### src/rtl/encode_event_tx_pkg.sv
// Sync-word constants shared with the far-board decoder, plus FSM state type
// and the fixed-priority event picker used by the transmitter.
package encode_event_tx_pkg;

  localparam logic [15:0] SYNC_ENCODE_ZERO = 16'hECDE;
  localparam logic [15:0] SYNC_SCAN_BEGIN  = 16'h5A51;
  localparam logic [15:0] SYNC_SCAN_TEST   = 16'h5A53;
  localparam logic [15:0] SYNC_SCAN_END    = 16'h5A50;

  // Pending-bit indices; a higher index wins arbitration.
  localparam int EV_SCAN_BEGIN  = 0;
  localparam int EV_SCAN_TEST   = 1;
  localparam int EV_SCAN_END    = 2;
  localparam int EV_ENCODE_ZERO = 3;

  typedef enum logic [1:0] {
    ST_IDLE  = 2'd0,
    ST_SHIFT = 2'd1,
    ST_GAP   = 2'd2
  } tx_state_t;

  function automatic logic [3:0] pick_winner(input logic [3:0] pend);
    pick_winner = '0;
    for (int i = 0; i < 4; i++) begin
      if (pend[i]) pick_winner = 4'b0001 << i;
    end
  endfunction

endpackage

### src/rtl/encode_event_tx_serial_tx.sv
// Word shifter with gated link clock: one word per load, followed by a silent gap.
//   state | meaning
//   IDLE  | link quiet, waiting for load
//   SHIFT | one group per bit-period on TX data, link clock toggling
//   GAP   | link clock and data held low for GAP_BITS bit-periods
module encode_event_tx_serial_tx
  import encode_event_tx_pkg::*;
#(
  parameter int DATA_WIDTH  = 16,
  parameter int SERIAL_MODE = 1,
  parameter int CLK_DIV     = 4,
  parameter int GAP_BITS    = 4
) (
  input  logic                   clk_i,
  input  logic                   rst_i,
  input  logic                   load,
  input  logic [DATA_WIDTH-1:0]  word,
  output logic                   word_done,
  output logic                   busy_next,
  output logic                   tx_clk,
  output logic [SERIAL_MODE-1:0] tx_dout
);

  localparam int SHIFT_BITS = DATA_WIDTH / SERIAL_MODE;
  localparam int BIT_MAX    = (SHIFT_BITS > GAP_BITS) ? SHIFT_BITS : GAP_BITS;
  localparam int BW         = $clog2(BIT_MAX + 1);
  localparam int PW         = $clog2(2 * CLK_DIV);

  localparam logic [PW-1:0] PH_MAX     = PW'(2 * CLK_DIV - 1);
  localparam logic [PW-1:0] PH_HIGH    = PW'(CLK_DIV);
  localparam logic [BW-1:0] SHIFT_LOAD = BW'(SHIFT_BITS - 1);
  localparam logic [BW-1:0] GAP_LOAD   = BW'((GAP_BITS > 0) ? GAP_BITS - 1 : 0);

  tx_state_t               state_q, state_d;
  logic [PW-1:0]           phase_q, phase_d;
  logic [BW-1:0]           bit_q, bit_d;
  logic [DATA_WIDTH-1:0]   shreg_q, shreg_d;
  logic                    tx_clk_d;
  logic [SERIAL_MODE-1:0]  tx_dout_d;
  logic                    period_end, word_end, start;

  assign period_end = (phase_q == '0);
  assign word_end   = period_end && (bit_q == '0);
  // Accepting at the last gap cycle keeps back-to-back words at exactly one slot.
  assign word_done  = (state_q == ST_IDLE) || ((state_q == ST_GAP) && word_end);
  assign start      = load && word_done;

  always_ff @(posedge clk_i) begin
    if (rst_i) begin
      state_q <= ST_IDLE;
      phase_q <= '0;
      bit_q   <= '0;
      shreg_q <= '0;
      tx_clk  <= 1'b0;
      tx_dout <= '0;
    end else begin
      state_q <= state_d;
      phase_q <= phase_d;
      bit_q   <= bit_d;
      shreg_q <= shreg_d;
      tx_clk  <= tx_clk_d;
      tx_dout <= tx_dout_d;
    end
  end

  always_comb begin
    state_d = state_q;
    case (state_q)
      ST_IDLE:  if (load) state_d = ST_SHIFT;
      ST_SHIFT: if (word_end) state_d = (GAP_BITS > 0) ? ST_GAP : ST_IDLE;
      ST_GAP:   if (word_end) state_d = load ? ST_SHIFT : ST_IDLE;
      default:  state_d = ST_IDLE;
    endcase
  end

  always_comb begin
    phase_d = phase_q;
    bit_d   = bit_q;
    shreg_d = shreg_q;
    if (start) begin
      shreg_d = word;
      phase_d = PH_MAX;
      bit_d   = SHIFT_LOAD;
    end else if (state_q != ST_IDLE) begin
      phase_d = period_end ? PH_MAX : phase_q - PW'(1);
      if (period_end) begin
        if (bit_q == '0) begin
          bit_d   = GAP_LOAD;
          shreg_d = '0;
        end else begin
          bit_d = bit_q - BW'(1);
          if (state_q == ST_SHIFT) shreg_d = shreg_q << SERIAL_MODE;
        end
      end
    end
    tx_clk_d  = (state_d == ST_SHIFT) && (phase_d < PH_HIGH);
    tx_dout_d = (state_d == ST_SHIFT) ? shreg_d[DATA_WIDTH-1 -: SERIAL_MODE] : '0;
    busy_next = (state_d != ST_IDLE);
  end

endmodule

### src/rtl/encode_event_tx.sv
// Timing-event transmitter: latches event pulses as pending bits, arbitrates by
// fixed priority and hands the winning sync word to the serial shifter.
module encode_event_tx
  import encode_event_tx_pkg::*;
#(
  parameter real TCQ         = 0.1,
  parameter int  DATA_WIDTH  = 16,
  parameter int  SERIAL_MODE = 1,
  parameter int  CLK_DIV     = 4,
  parameter int  GAP_BITS    = 4
) (
  input  logic                   clk_i,
  input  logic                   rst_i,
  input  logic                   encode_zero_i,
  input  logic                   scan_begin_i,
  input  logic                   scan_test_i,
  input  logic                   scan_end_i,
  output logic                   busy_o,
  output logic                   drop_o,
  output logic                   TX_CLK,
  output logic [SERIAL_MODE-1:0] TX_DOUT
);

  if (TCQ < 0.0 || CLK_DIV < 1 || (DATA_WIDTH % SERIAL_MODE) != 0) begin : g_bad_param
    $error("encode_event_tx: illegal parameter combination");
  end

  logic [3:0]            pulse, pend_q, pend_d, win, clr, cancel;
  logic                  load, word_done, busy_next, drop_d, busy_d;
  logic [15:0]           word_sel;

  assign pulse = {encode_zero_i, scan_end_i, scan_test_i, scan_begin_i};
  assign load  = word_done && (|pend_q);
  assign win   = pick_winner(pend_q);
  assign clr   = load ? win : 4'b0000;

  // scan_end supersedes any scan_begin/scan_test still waiting to go out.
  assign cancel = {2'b00, scan_end_i, scan_end_i};

  // A pulse on the bit being loaded re-queues it rather than counting as a drop.
  assign pend_d = pulse | (pend_q & ~clr & ~cancel);
  assign drop_d = (|(pulse & pend_q & ~clr)) || (|(cancel & pend_q & ~clr));
  assign busy_d = (|pend_d) || busy_next;

  always_comb begin
    word_sel = SYNC_SCAN_BEGIN;
    if (win[EV_ENCODE_ZERO])     word_sel = SYNC_ENCODE_ZERO;
    else if (win[EV_SCAN_END])   word_sel = SYNC_SCAN_END;
    else if (win[EV_SCAN_TEST])  word_sel = SYNC_SCAN_TEST;
  end

  always_ff @(posedge clk_i) begin
    if (rst_i) begin
      pend_q <= '0;
      busy_o <= 1'b0;
      drop_o <= 1'b0;
    end else begin
      pend_q <= pend_d;
      busy_o <= busy_d;
      drop_o <= drop_d;
    end
  end

  encode_event_tx_serial_tx #(
    .DATA_WIDTH  (DATA_WIDTH),
    .SERIAL_MODE (SERIAL_MODE),
    .CLK_DIV     (CLK_DIV),
    .GAP_BITS    (GAP_BITS)
  ) u_serial_tx (
    .clk_i     (clk_i),
    .rst_i     (rst_i),
    .load      (load),
    .word      (DATA_WIDTH'(word_sel)),
    .word_done (word_done),
    .busy_next (busy_next),
    .tx_clk    (TX_CLK),
    .tx_dout   (TX_DOUT)
  );

endmodule

### config.mk
export PLATFORM = asap7
export DESIGN_NAME = encode_event_tx
export DESIGN_NICKNAME = d
export VERILOG_FILES = /design/src/rtl/encode_event_tx_pkg.sv /design/src/rtl/encode_event_tx_serial_tx.sv /design/src/rtl/encode_event_tx.sv
export SDC_FILE = /design/constraint.sdc
export NUM_CORES = 1
export LEC_CHECK = 0
export BUFFER_PORTS_ARGS = -buffer_cell BUFx2_ASAP7_75t_R
export CORE_AREA = 1 1 8 8.2
export CORNER = BC
export CTS_BUF_LIST = BUFx16f_ASAP7_75t_R
export CTS_CLUSTER_SIZE = 25
export DETAILED_ROUTE_END_ITERATION = 10
export DIE_AREA = 0 0 9 9.2
export PLACE_DENSITY = 0.74
export RECOVER_POWER = 25
export SYNTH_ARGS = -nofsm -noshare
export SYNTH_HDL_FRONTEND = slang
export SYNTH_SLANG_ARGS = --single-unit
### constraint.sdc
# times in ps, capacitances in fF
create_clock -name clk_i -period 275 [get_ports clk_i]
set_clock_uncertainty 20 [all_clocks]
set_input_delay 27.5 -clock clk_i [delete_from_list [all_inputs] [get_ports clk_i]]
set_output_delay 27.5 -clock clk_i [all_outputs]
set_load 2 [all_outputs]
[Word level (Yosys, flattened, before mapping)]
Cells that the tools add are included.
Widths: inputs -> output; s select.
Storage, ports and cells
  flip-flop bits (word level): 34
  input port bits: 6
  output and inout bits: 4
  word-level logic and storage cells: 77
Cells by class
  add/subtract/negate cells: 2
  magnitude comparators: 1
  eq/ne operators: 3
  muxes and demuxes: 25
  bitwise gates (word level): 10
  reduce and logical (&&, ||, !) cells: 25
Operator list (number)
  $mux 16: 6
  $mux 4: 7
  $and 4x4->4: 5
  $reduce_or 4->1: 4
  $mux 2: 5
  $mux 3: 3
  $reduce_bool 2->1: 4
  $pmux 2 s3: 1
  $logic_and 1x1->1: 5
  $logic_not 5->1: 1
  $mux 5: 1
  $sub 5x1->5 const B: 1
  $and 2x4->4: 1
  $eq 2x1->1 const B: 2
  $not 2->4: 1
  $not 4->4: 1
  $or 4x4->4: 1
  $reduce_and 2->1: 2
  $reduce_or 2->1: 2
  $logic_not 3->1: 1
  $logic_or 1x1->1: 3
  $lt 3x3->1 const B: 1
  $reduce_and 3->1: 1
  $reduce_bool 3->1: 1
  5 further kinds: 6

[Depth between registers and ports, before layout]
Gate-level depths: netlist of run 1.
  depth after elaboration: 12
  gate-level depth with buffers: 7
  mapped depth without buffers: 5

[Cells and area by module]
Synthesis of run 1 repeated with hierarchy kept, for this count alone.
Second synthesis, totals
  cells, all modules: 219
  area total of the unflattened synthesis: 27.469 sq um
By module, submodules not included
  encode_event_tx_serial_tx: instances 1, cells an instance 174, area each 22.337 sq um, seq. area each 8.165 sq um
  encode_event_tx: instances 1, cells an instance 45, area each 5.132 sq um, seq. area each 1.750 sq um

[Worst setup path before layout of run 1]
OpenSTA, ideal clock, no wires.
  path kind: register to register
  start point: register u_serial_tx.bit_q[3]
  end point: register u_serial_tx.shreg_q[7]
  setup time: 13.2 ps
  data arrival time: 179.2 ps
  required time: 241.8 ps
  setup slack: 62.7 ps
  cell stages (with the launch flop): 7
  buffers on the path: 1
  period minus slack after synthesis: 212.3 ps
  cell sequence: DFFHQNx1 -> AND5x2 -> OA211x2 -> AO21x2 -> BUFx6f -> OA211x2 -> AOI211x1
On the way
  word-level cells in the longest chain between the ends: 8
  elaborated cells between the ends (all ways): 14
  classes of those cells: 4 x mux; 10 x reduce/logical
RTL lines
  start, declared: line encode_event_tx_serial_tx.sv:36  | logic [BW-1:0] bit_q, bit_d;
  start signal, assigned: line encode_event_tx_serial_tx.sv:59  | bit_q <= bit_d;
  $logic_not 5->1 *: line encode_event_tx_serial_tx.sv:43, encode_event_tx_serial_tx.sv:87
  $logic_and 1x1->1: line encode_event_tx_serial_tx.sv:43  | assign word_end = period_end && (bit_q == '0);
  $logic_and 1x1->1: line encode_event_tx_serial_tx.sv:45  | assign word_done = (state_q == ST_IDLE) || ((state_q == ST_GAP) && word_end);
  $logic_or 1x1->1: line encode_event_tx_serial_tx.sv:45
  $logic_and 1x1->1: line encode_event_tx.sv:33  | assign load = word_done && (|pend_q);
  $logic_and 1x1->1: line encode_event_tx_serial_tx.sv:46  | assign start = load && word_done;
  $reduce_bool 3->1 (no source line) / $reduce_bool 2->1 (equally long branches)
  $reduce_and 3->1 (no source line)
  end signal, assigned: line encode_event_tx_serial_tx.sv:60  | shreg_q <= shreg_d;
  end, declared: line encode_event_tx_serial_tx.sv:37  | logic [DATA_WIDTH-1:0] shreg_q, shreg_d;
Every way passes the cells marked *; elsewhere a longest branch is shown, timed or not. The select of a mux whose other input is x is not followed.
A chain may end at the register's enable or synchronous reset.

[Final worst setup path of run 1]
  start point: register u_serial_tx.bit_q[3]
  end point: register u_serial_tx.shreg_q[11]
Same word-level chain as after synthesis.

==> results of run 1 <==
[logic make-up after synthesis]
family	after synthesis	share of synthesized area
xor+xnor	5	0.0338
buf+inv	22	0.0535
fa+ha+maj	1	0.00553
flops	34	0.418
simple gates	57	0.235
compound gates	49	0.254
[sequential cells by signal, indices dropped and copies added (netlist names)]
| name | cells |
|---|---|
| busy_o | 1 |
| u_serial_tx.state_q | 2 |
| pend_q | 4 |
| u_serial_tx.tx_dout | 1 |
| u_serial_tx.shreg_q | 16 |
| u_serial_tx.phase_q | 3 |
| u_serial_tx.tx_clk | 1 |
| drop_o | 1 |
| u_serial_tx.bit_q | 5 |
[cell usage after synthesis]
| cell | number | share of area |
|---|---|---|
| AND5x2 | 1 | 0.012 |
| OA211x2 | 11 | 0.054 |
| AND4x1 | 1 | 0.0043 |
| OAI22x1 | 3 | 0.018 |
| OR3x2 | 1 | 0.0043 |
| NAND3x1 | 1 | 0.0068 |
| INVx1 | 15 | 0.028 |
| AO32x1 | 1 | 0.0049 |
| DFFHQNx1 | 34 | 0.42 |
| AOI211x1 | 4 | 0.030 |
| OA22x2 | 1 | 0.0061 |
| BUFx3 | 2 | 0.0074 |
| BUFx6f | 1 | 0.0061 |
| OA222x2 | 2 | 0.015 |
| AND3x1 | 6 | 0.022 |
| AO21x1 | 8 | 0.030 |
| AND2x2 | 11 | 0.041 |
| AND5x1 | 2 | 0.0098 |
| OR4x2 | 1 | 0.0049 |
| AND3x2 | 1 | 0.0043 |
| NAND2x1 | 5 | 0.018 |
| OR2x2 | 4 | 0.015 |
| AOI221x1 | 2 | 0.017 |
| OR3x1 | 4 | 0.015 |
| AOI21x1 | 8 | 0.039 |
| MAJx2 | 1 | 0.0055 |
| AO221x1 | 1 | 0.0061 |
| BUFx2 | 4 | 0.012 |
| XNOR2x2 | 4 | 0.027 |
| NOR2x1 | 14 | 0.052 |
| OR2x4 | 4 | 0.020 |
| XOR2x2 | 1 | 0.0068 |
| OA21x2 | 6 | 0.026 |
| NAND2x2 | 1 | 0.0061 |
| AO21x2 | 2 | 0.0086 |
[worst max-delay path: cells and delay by family (launching register included)]
family / cells / cell delay (ps)
flip-flops: 1 / 46
AO/OA/AOI/OAI: 2 / 71
AND/OR/NAND/NOR: 3 / 88
[placed cells by master (no fill, tap or decap)]
cell      synthesis  final
OA211x2          11     11
AO221x1           1      1
NAND2x2           1      1
AO32x1            1      1
OA22x2            1      1
OAI22x1           3      3
NAND2x1           5      5
XNOR2x2           4      4
OR3x1             4      4
NAND3x1           1      1
AO21x2            2      1
MAJx2             1      1
AND2x2           11     11
AO21x1            8      9
BUFx16f           0      5
AND3x1            6      6
AND3x2            1      1
AOI211x1          4      4
OR3x2             1      1
OA21x2            6      6
INVx1            15     15
DFFHQNx1         34     34
AND4x1            1      1
NOR2x1           14     14
OA222x2           2      2
OR4x2             1      1
OR2x2             4      4
AND5x1            2      3
INVx2             0      3
BUFx2             4     10
AOI21x1           8      8
XOR2x2            1      1
AOI221x1          2      2
OR2x4             4      4
BUFx3             2      1
[power by group]
group / internal [uW] / switching, uW
Clock: 168 / 82.1
Combinational: 73.3 / 67.6
Sequential: 222 / 21.1
Total: 464 / 171
[path summary, 6_finish.rpt]
| path | to | slack [ps] | depth (start not counted) |
|---|---|---|---|
| worst min register to register | u_serial_tx.shreg_q[13]$_SDFFE_PP0P_ | 22 | 1 |
| worst max register to register | u_serial_tx.shreg_q[11]$_SDFFE_PP0P_ | 36 | 5 |
| worst min-delay path | pend_q[2]$_SDFF_PP0_ | 0.3 | 3 |
| worst max-delay path | u_serial_tx.shreg_q[11]$_SDFFE_PP0P_ | 36 | 5 |
[stage by stage]
step / power (uW) / utilization / cell area, um^2
3_5_place_dp: 388 / 0.519 / 25.4
4_1_cts: 638 / 0.557 / 27.2
6_report: 634 / 0.553 / 27.0
2_1_floorplan: 376 / - / 23.7
3_3_place_gp: 385 / 0.519 / 25.4
5_1_grt: 650 / 0.553 / 27.0
[area by class of cell]
class	count	area, um^2
fillers	245	21.9
multi-input cells	112	12.3
flip-flops and latches	34	9.91
clock buffers	5	1.60
well taps	52	1.52
repair buffers	11	0.816
inverters	15	0.656
clock inverters	3	0.175
[routing by layer]
metal,track usage,vias to the layer above,wire [um]
M1,-,612,-
M2,0.138,862,146
M3,0.126,63,198
M4,0.0209,17,25
M5,0.0269,0,17
M6,0,0,0
M7,0,-,0
[repair_timing]
action	4_1_cts	5_1_grt
hold endpoints to repair	1	0
hold buffers	1	0
setup endpoints to repair	0	0
==> summary.md, run 1 <==
| Metric | Value |
|---|---|
| Warnings from Yosys | `1` |
| Post-detailed-route via-to-cell ratio | `6.70` |
| CTS tree | `done` |
| Tightest slew margin relative to the limit | `0.751` |
| Total of buffers placed on input and output ports | `9` |
| GRT Residual Overflow | `0` |
| Largest net degree at the start of global routing | `24` |
| Synthesized flop and latch total | `34` |
| Kind of start point of the critical path | `flop` |
| Number of diodes | `0` |
| Via count of the first global-routing pass | `1523` |
| Count of vias placed by the detailed router | `1554` |
| Library cells used by synthesis | `35` |
| Peak fanout along the critical path | `14` |
| Required time of the critical path | `roughly 270 ps` |
| Share of post-route cells with drive strength above 1 | `0.383` |
| CTS-repair resized insts | `0` |
| Total detailed-routing wirelength | `386 um` |
| Nets | `185` |
| Detailed placer's ending HPWL | `roughly 270 um` |
| Post-CTS setup repair buffer count | `0` |
| Post-layout minimum cycle time | `239 ps` |
| CP arrival | `239 ps` |
| Height of the chip | `9.20 um` |
| Total die area | `82.8 um^2` |
| Clock buffer count from CTS | `5` |
| Drt first-iter violations | `between 50 and 60` |
| Post-Synthesis Net Count | `174` |
| Total power divided by cell area | `23500 nW/um^2` |
| Clock-pin transition on the worst setup and hold timing paths | `8 ps` |
| Horizontal extent of the die | `9 um` |
| Worst path cell trace | `AND5x1 > AO21x1 > NAND2x1 > OA211x2 > NOR2x1` |
| Length of the first detailed-routing pass in iterations | `2` |
| Mean cell area of the mapped netlist | `roughly 0.14 um^2` |
| Worst path max stage delay | `approximately 47 ps` |
| Final critical-path share of the clock period | `0.869` |
| Remaining number of nets flagged by the antenna check after routing | `0` |
| Signed area change from the synthesized netlist to the final layout | `14.0%` |
| Leak | `0.0161 uW` |
| Number of endpoints failing setup at the final stage | `0` |
| Core Footprint | `48.9 um^2` |
| Mapped Area | `approximately 24 um^2` |
| Sequential element share of the synthesized area | `0.418` |
| Max Clk Rate | `around 4200 MHz` |
| Final RePlAce weighted congestion | `0.504` |
| Origin of the worst setup path | `u_serial_tx.bit_q[3]$_SDFFE_PP0P_` |
| CTS max path bufs | `2` |
| DP Worst Slack | `a little under 50 ps` |
| Hold Fails Final Rpt | `0` |
| Initial standard-cell utilization of the core | `0.485` |
| Cell chosen for the clock root | `BUFx16f` |
| Cell with the largest stage delay on the worst path | `AND5x1` |
| Routed WL per cell | `roughly 1.7 um` |
| Run status | `finished, final reports clean` |
| Worst-margin pin slew | `approximately 80 ps` |
| Clock sinks | `34` |
| Worst IR drop on VDD | `about 0.0048 V` |
| Worst R2R Start | `u_serial_tx.bit_q[3]$_SDFFE_PP0P_` |
| Hold_sp | `scan_end_i` |
| Setup repair after global routing missed its margin | `no` |
| DRC errors left | `0` |
| Final sum of negative setup slack | `0 ps` |
| Overall global routing resource usage | `0.0638` |
| Clock network latency to the later pin of the worst-skew pair | `32 ps` |
| Wire length of the first global-routing pass | `666 um` |
| Number of slew-limit violations in the final report | `0` |
| Post-Layout Cell Count | `232` |
| Start-to-end type of the worst setup path | `reg -> reg` |
| Final worst setup slack | `36.1 ps` |
| Post-Synthesis Cells | `168` |
| Worst setup EP type | `flop` |
| Number of levels the H-tree was split into | `2` |
| Min-delay worst type | `in -> reg` |
| Number of cells after detailed placement | `223` |
| Max cap viols | `0` |
| I/O pins | `10` |
| Hold slack final | `0.277 ps` |
| Rows | `26` |
Note: power is estimated with default switching activity, not from simulation.
==> run 2: changes to the inputs <==
--- a/config.mk
+++ b/config.mk
@@ -12,8 +12,8 @@
 export CTS_CLUSTER_SIZE = 25
 export DETAILED_ROUTE_END_ITERATION = 10
 export DIE_AREA = 0 0 9 9.2
+export MAX_ROUTING_LAYER = M5
 export PLACE_DENSITY = 0.74
-export RECOVER_POWER = 25
 export SYNTH_ARGS = -nofsm -noshare
 export SYNTH_HDL_FRONTEND = slang
 export SYNTH_SLANG_ARGS = --single-unit
==> run 2 against run 1 <==
Effect of this change:
- power about the same
- worst setup slack improved by 10 ps
- highest routed layer unchanged
- final area is 0.65% higher
- final cell count did not move
- worst hold slack improved by 1.1 ps
- largest power group unchanged
- combinational power about the same
- critical path depth unchanged
- global-route usage increased by 1.7 points
- flip-flop and latch count did not move
==> summary.md, run 2 (synthesis gave the netlist of run 1 again) <==
| Metric | Value |
|---|---|
| Combinational fraction of design power | `0.224` |
| Height of the chip | `between 9 and 10 um` |
| CTS max path bufs | `2` |
| Clock Power Share | `0.392` |
| Number of cells after detailed placement | `223` |
| Sum of M3 wire segment lengths after detailed routing | `200 um` |
| Final sum of negative setup slack | `0 ps` |
| Worst-margin pin slew | `80.5 ps` |
| Leak | `0.0161 uW` |
| Number of slew-limit violations in the final report | `0` |
| Clock network latency to the later pin of the worst-skew pair | `31 ps` |
| Flip-flop count of the largest register after layout | `16` |
| Required time of the critical path | `approximately 270 ps` |
| Via count of the first global-routing pass | `1481` |
| Clock-pin transition on the worst setup and hold timing paths | `8 ps` |
| Initial standard-cell utilization of the core | `0.485` |
| Multi-input gate area | `12.5 um^2` |
| Final critical-path share of the clock period | `0.832` |
| Number of diodes | `0` |
| Run status | `finished, final reports clean` |
| Total detailed-routing wirelength | `386 um` |
| Core Footprint | `48.9 um^2` |
| Wire length of the first global-routing pass | `645 um` |
| Routed WL per cell | `1.66 um` |
| Signed area change from the synthesized netlist to the final layout | `14.7%` |
| Cell chosen for the clock root | `BUFx16f` |
| GRT Residual Overflow | `0` |
| Hold slack final | `roughly 1.4 ps` |
| Peak fanout along the critical path | `14` |
| Kind of start point of the critical path | `flop` |
| Max Clk Rate | `between 4000 and 5000 MHz` |
| Total power divided by cell area | `23300 nW/um^2` |
| Start-to-end type of the worst setup path | `reg -> reg` |
| Rows | `26` |
| Worst R2R Start | `u_serial_tx.bit_q[3]$_SDFFE_PP0P_` |
| Max cap viols | `0` |
| Flop2flop setup slack | `46 ps` |
| Post-layout minimum cycle time | `between 200 and 250 ps` |
| Length of the first detailed-routing pass in iterations | `3` |
| Clock sinks | `34` |
| Drt first-iter violations | `51` |
| Total die area | `82.8 um^2` |
| CTS tree | `done` |
| Post-detailed-route via-to-cell ratio | `6.54` |
| Most frequent standard cell in the layout excluding fill and tap cells | `DFFHQNx1` |
| P_sw | `171 uW` |
| Origin of the worst setup path | `u_serial_tx.bit_q[3]$_SDFFE_PP0P_` |
| Worst IR drop on VDD | `0.00604 V` |
| Share of post-route cells with drive strength above 1 | `0.389` |
| Number of stages on the worst hold path | `3` |
| Nets | `185` |
| Detailed placer's ending HPWL | `271 um` |
| Remaining number of nets flagged by the antenna check after routing | `0` |
| DRT M2 WL | `153 um` |
| Clock buffer count from CTS | `5` |
| Number of levels the H-tree was split into | `2` |
| Count of vias placed by the detailed router | `1517` |
| Fraction of power spent switching nets | `0.269` |
| Most flop-heavy register | `u_serial_tx.shreg_q` |
| Tightest slew margin relative to the limit | `0.749` |
| Filler instances | `236` |
| Share of power burned in registers | `0.384` |
| I/O pins | `10` |
| Setup repair after global routing missed its margin | `no` |
| Biggest regs | `u_serial_tx.shreg_q x16, u_serial_tx.bit_q x5, pend_q x4` |
| Endpoint, Worst Hold | `pend_q[2]$_SDFF_PP0_` |
| Reg2Reg Depth | `5` |
| CTS-repair resized insts | `0` |
| DRC errors left | `0` |
| Post-Layout Cell Count | `232` |
| Terminus of the critical flop-to-flop path | `u_serial_tx.shreg_q[11]$_SDFFE_PP0P_` |
| Hold Fails Final Rpt | `0` |
| CP arrival | `228 ps` |
| Total of buffers placed on input and output ports | `9` |
| Hold_sp | `scan_end_i` |
| Horizontal extent of the die | `~9 um` |
| Length of routed M4 wiring | `around 18 um` |
| Number of endpoints failing setup at the final stage | `0` |
| Min-delay worst type | `in -> reg` |
| Post-CTS setup repair buffer count | `0` |
| Utilization of the core after routing | `0.556` |
| Internal power | `464 uW` |
| Overall global routing resource usage | `0.0810` |
| Final RePlAce weighted congestion | `0.540` |
| Largest net degree at the start of global routing | `24` |
| Commonest cells after routing, fill and taps aside | `DFFHQNx1, INVx1, NOR2x1` |
| Worst setup EP type | `flop` |
| Area occupied by registers | `9.91 um^2` |
==> run 2: cell types whose count changed in the layout (fill, tap and decap cells not counted) <==
cell    delta
AND5x1     -1
AND5x2     +1
AO21x1     -1
AO21x2     +1
INVx1      +1
INVx2      -1
==> run 2: stage by stage <==
stage	power (uW)	setup WS (ps)	area [um^2]
global placement	385	52.0	25.4
floorplan	376	62.7	23.7
detailed placement	388	49.6	25.4
CTS	636	49.2	27.2
finish	635	46.3	27.2
global route	649	43.0	27.2
==> run 2: worst max-delay path: stages, from the launching register on <==
cell and delay, ps:
DFFHQNx1 48, AND5x2 41, AO21x2 25, NAND2x1 30
OA211x2 43, NOR2x1 8
==> run 2: layout make-up <==
class | instances | share of cell area
Timing Repair Buffer | 11 | 0.0300
Clock buffer | 5 | 0.0589
Inverter | 15 | 0.0241
Tap cell | 52 | 0.0557
Clock inverter | 3 | 0.00589
Multi-Input combinational cell | 112 | 0.461
Sequential cell | 34 | 0.364
==> run 2: timing repair <==
item                       4_1_cts  5_1_grt
hold endpoints to repair         1        0
hold buffers                     1        0
setup endpoints to repair        0        0
==> run 2: worst max path at each step <==
stage / slack, ps / depth (start not counted) / to
final: 46 / 5 / u_serial_tx.shreg_q[11]$_SDFFE_PP0P_
after CTS: 49 / 5 / u_serial_tx.shreg_q[11]$_SDFFE_PP0P_
after detailed placement: 50 / 5 / u_serial_tx.shreg_q[11]$_SDFFE_PP0P_
after global routing: 43 / 5 / u_serial_tx.shreg_q[7]$_SDFFE_PP0P_
after global placement: 52 / 5 / u_serial_tx.shreg_q[14]$_SDFFE_PP0P_
after floorplan: 63 / 6 / u_serial_tx.shreg_q[7]$_SDFFE_PP0P_
==> run 2: power groups by stage <==
stage	clock network [uW]	registers, uW	logic (uW)
after global routing	257	245	148
after CTS	251	244	142
after floorplan	0	244	132
final	249	243	142
after global placement	0	247	139
after detailed placement	0	247	141
==> run 2: per-layer routing <==
layer  global-route usage  vias up  part of all wire
M1                      -      612                 -
M2                  0.134      845              0.40
M3                  0.123       44              0.52
M4                 0.0230       16             0.047
M5                 0.0239        0             0.036
M6                      -        0                 0
M7                      -        -                 0
==> run 3: changes to the inputs <==
==> constraint.sdc (replaced) <==
# times in ps, capacitances in fF
create_clock -name clk_i -period 220 [get_ports clk_i]
set_clock_uncertainty 20 [all_clocks]
set_input_delay 22 -clock clk_i [delete_from_list [all_inputs] [get_ports clk_i]]
set_output_delay 22 -clock clk_i [all_outputs]
set_load 2 [all_outputs]
==> run 3 against run 2 <==
Effect of this change:
- via count grew 5.5%
- flip-flop and latch count is the same
- power grew 29%
- maximum frequency grew 7.3%
- global-route usage grew 0.10 points
- critical path depth is the same
- worst setup slack lost 39 ps
- routed wire length grew 5.4%
- utilization grew 3.2 points
- critical path type unchanged
- critical endpoint is now u_serial_tx.shreg_q[3]$_SDFFE_PP0P_
- largest cell class unchanged
- largest power group unchanged
==> summary.md, run 3 (synthesis gave the netlist of run 1 again) <==
| Metric | Value |
|---|---|
| Number of levels the H-tree was split into | `2` |
| Worst-margin pin slew | `~56 ps` |
| Number of endpoints failing setup at the final stage | `0` |
| GRT Residual Overflow | `0` |
| Terminus of the critical flop-to-flop path | `u_serial_tx.shreg_q[3]$_SDFFE_PP0P_` |
| Total of buffers placed on input and output ports | `9` |
| Count of vias placed by the detailed router | `1600` |
| CP arrival | `around 210 ps` |
| Clock-pin transition on the worst setup and hold timing paths | `8 ps` |
| Drt first-iter violations | `50` |
| Filler instances | `229` |
| Core Footprint | `48.9 um^2` |
| Rows | `26` |
| Run status | `finished, final reports clean` |
| Total detailed-routing wirelength | `407 um` |
| Height of the chip | `around 9.2 um` |
| Remaining number of nets flagged by the antenna check after routing | `0` |
| I/O pins | `10` |
| Peak fanout along the critical path | `14` |
| Flip-flop count of the largest register after layout | `16` |
| Initial standard-cell utilization of the core | `0.485` |
| Most flop-heavy register | `u_serial_tx.shreg_q` |
| Routed WL per cell | `1.62 um` |
| CTS tree | `done` |
| Worst Path Buf+Inv | `0` |
| Most frequent standard cell in the layout excluding fill and tap cells | `DFFHQNx1` |
| Cell with the largest stage delay on the worst path | `OR4x2` |
| Max Clk Rate | `around 4700 MHz` |
| Final sum of negative setup slack | `0 ps` |
| Worst IR drop on VDD | `0.00677 V` |
| Post-layout minimum cycle time | `213 ps` |
| Final critical-path share of the clock period | `0.969` |
| Signed area change from the synthesized netlist to the final layout | `21.3%` |
| Total die area | `82.8 um^2` |
| Clock sinks | `34` |
| Max cap viols | `0` |
| Overall global routing resource usage | `0.0821` |
| Total power divided by cell area | `28500 nW/um^2` |
| CTS max path bufs | `2` |
| Cell chosen for the clock root | `BUFx16f` |
| DRC errors left | `0` |
| Fraction of power spent switching nets | `0.267` |
| Hold Fails Final Rpt | `0` |
| Wire length of the first global-routing pass | `roughly 660 um` |
| Critical Path Sink | `u_serial_tx.shreg_q[3]$_SDFFE_PP0P_` |
| Path length in cells of the critical path | `5` |
| Min-delay worst type | `in -> reg` |
| Number of slew-limit violations in the final report | `0` |
| Worst R2R Start | `u_serial_tx.bit_q[2]$_SDFFE_PP0P_` |
| Largest net degree at the start of global routing | `15` |
| Detailed placer's ending HPWL | `about 290 um` |
| Setup repair after global routing missed its margin | `no` |
| Horizontal extent of the die | `9 um` |
| Clock Power Share | `0.380` |
| Post-detailed-route via-to-cell ratio | `6.37` |
| Share of post-route cells with drive strength above 1 | `0.447` |
| Commonest cells after routing, fill and taps aside | `DFFHQNx1, INVx1, BUFx2` |
| Internal power | `601 uW` |
| Worst setup EP type | `flop` |
| Nets | `a little over 200` |
| Leak | `roughly 0.017 uW` |
| Final RePlAce weighted congestion | `0.559` |
| Number of diodes | `0` |
| Via count of the first global-routing pass | `about 1500` |
| Reg2Reg Depth | `5` |
| Required time of the critical path | `220 ps` |
| Clock buffer count from CTS | `5` |
| Pwr Total | `just over 800 uW` |
| Flop2flop setup slack | `~6.9 ps` |
| Clock network latency to the later pin of the worst-skew pair | `around 31 ps` |
| Length of the first detailed-routing pass in iterations | `2` |
| Biggest regs | `u_serial_tx.shreg_q x16, u_serial_tx.bit_q x5, pend_q x4` |
| Worst path cell trace | `AND5x2 > OR4x2 > OR2x2 > OA211x2 > NOR2x1` |
| Share of power burned in registers | `0.365` |
| Combinational fraction of design power | `0.255` |
| Kind of start point of the critical path | `flop` |
| Start-to-end type of the worst setup path | `reg -> reg` |
| Kind of cell adding the most delay to the critical path | `simple AND/OR/NAND/NOR gates` |
| Tightest slew margin relative to the limit | `0.824` |
| P_sw | `219 uW` |
| Worst path max stage delay | `49 ps` |
| Origin of the worst setup path | `u_serial_tx.bit_q[2]$_SDFFE_PP0P_` |
[run 3: through the flow]
step / hold slack [ps] / util / cell area, um^2 / instances / setup slack, ps
2_1_floorplan: 8.47 / - / 23.7 / 168 / 7.67
3_3_place_gp: 21.5 / 0.537 / 26.2 / 233 / 10.3
3_5_place_dp: 21.5 / 0.537 / 26.2 / 233 / 7.95
4_1_cts: 5.26 / 0.583 / 28.5 / 248 / 5.57
5_1_grt: 5.91 / 0.589 / 28.8 / 251 / 2.44
6_report: 6.57 / 0.589 / 28.8 / 251 / 6.90
[run 3: power by group through the flow]
stage | Combinational, uW | Clock, uW | Sequential, uW
2_1_floorplan | 166 | 0 | 305
3_3_place_gp | 195 | 0 | 303
3_5_place_dp | 198 | 0 | 304
4_1_cts | 202 | 313 | 299
5_1_grt | 216 | 322 | 300
6_report | 209 | 311 | 299
[run 3: worst reg2reg max path, stage delays in order, from the launching register on]
cell and delay, ps:
DFFHQNx1 41, AND5x2 30, OR4x2 50, OR2x2 27
OA211x2 26, NOR2x1 8
[run 3: routing by layer]
metal / vias up / routed length [um] / track usage
M5: 0 / 13 / 0.0224
M2: 874 / 153 / 0.134
M6: 0 / 0 / -
M1: 650 / - / -
M7: - / 0 / -
M3: 62 / 215 / 0.128
M4: 14 / 24 / 0.0219
[run 3: area by class of cell]
| cell class | instances | area, um^2 | share of cell area |
|---|---|---|---|
| timing repair buffer | 30 | 2.39 | 0.0831 |
| sequential | 34 | 9.91 | 0.344 |
| clock buffer | 5 | 1.60 | 0.0557 |
| multi-input combinational | 112 | 12.5 | 0.436 |
| inverter | 15 | 0.656 | 0.0228 |
| tap | 52 | 1.52 | 0.0527 |
| clock inverter | 3 | 0.160 | 0.00557 |
[run 3: worst min path at each step]
| stage | from | to | slack (ps) | cells after the start |
|---|---|---|---|---|
| floorplan | scan_end_i | pend_q[2]$_SDFF_PP0_ | 8 | 2 |
| global placement | u_serial_tx.shreg_q[13]$_SDFFE_PP0P_ | u_serial_tx.shreg_q[13]$_SDFFE_PP0P_ | 21 | 1 |
| detailed placement | u_serial_tx.shreg_q[13]$_SDFFE_PP0P_ | u_serial_tx.shreg_q[13]$_SDFFE_PP0P_ | 21 | 1 |
| CTS | rst_i | pend_q[2]$_SDFF_PP0_ | 5 | 3 |
| global route | rst_i | pend_q[2]$_SDFF_PP0_ | 6 | 3 |
| finish | rst_i | pend_q[2]$_SDFF_PP0_ | 7 | 3 |
[run 3: what timing repair did]
item,4_1_cts,5_1_grt
setup buffers,0,3
hold buffers,7,0
gates resized for setup,0,0
setup endpoints to repair,0,1
endpoints found under the hold margin,9,0
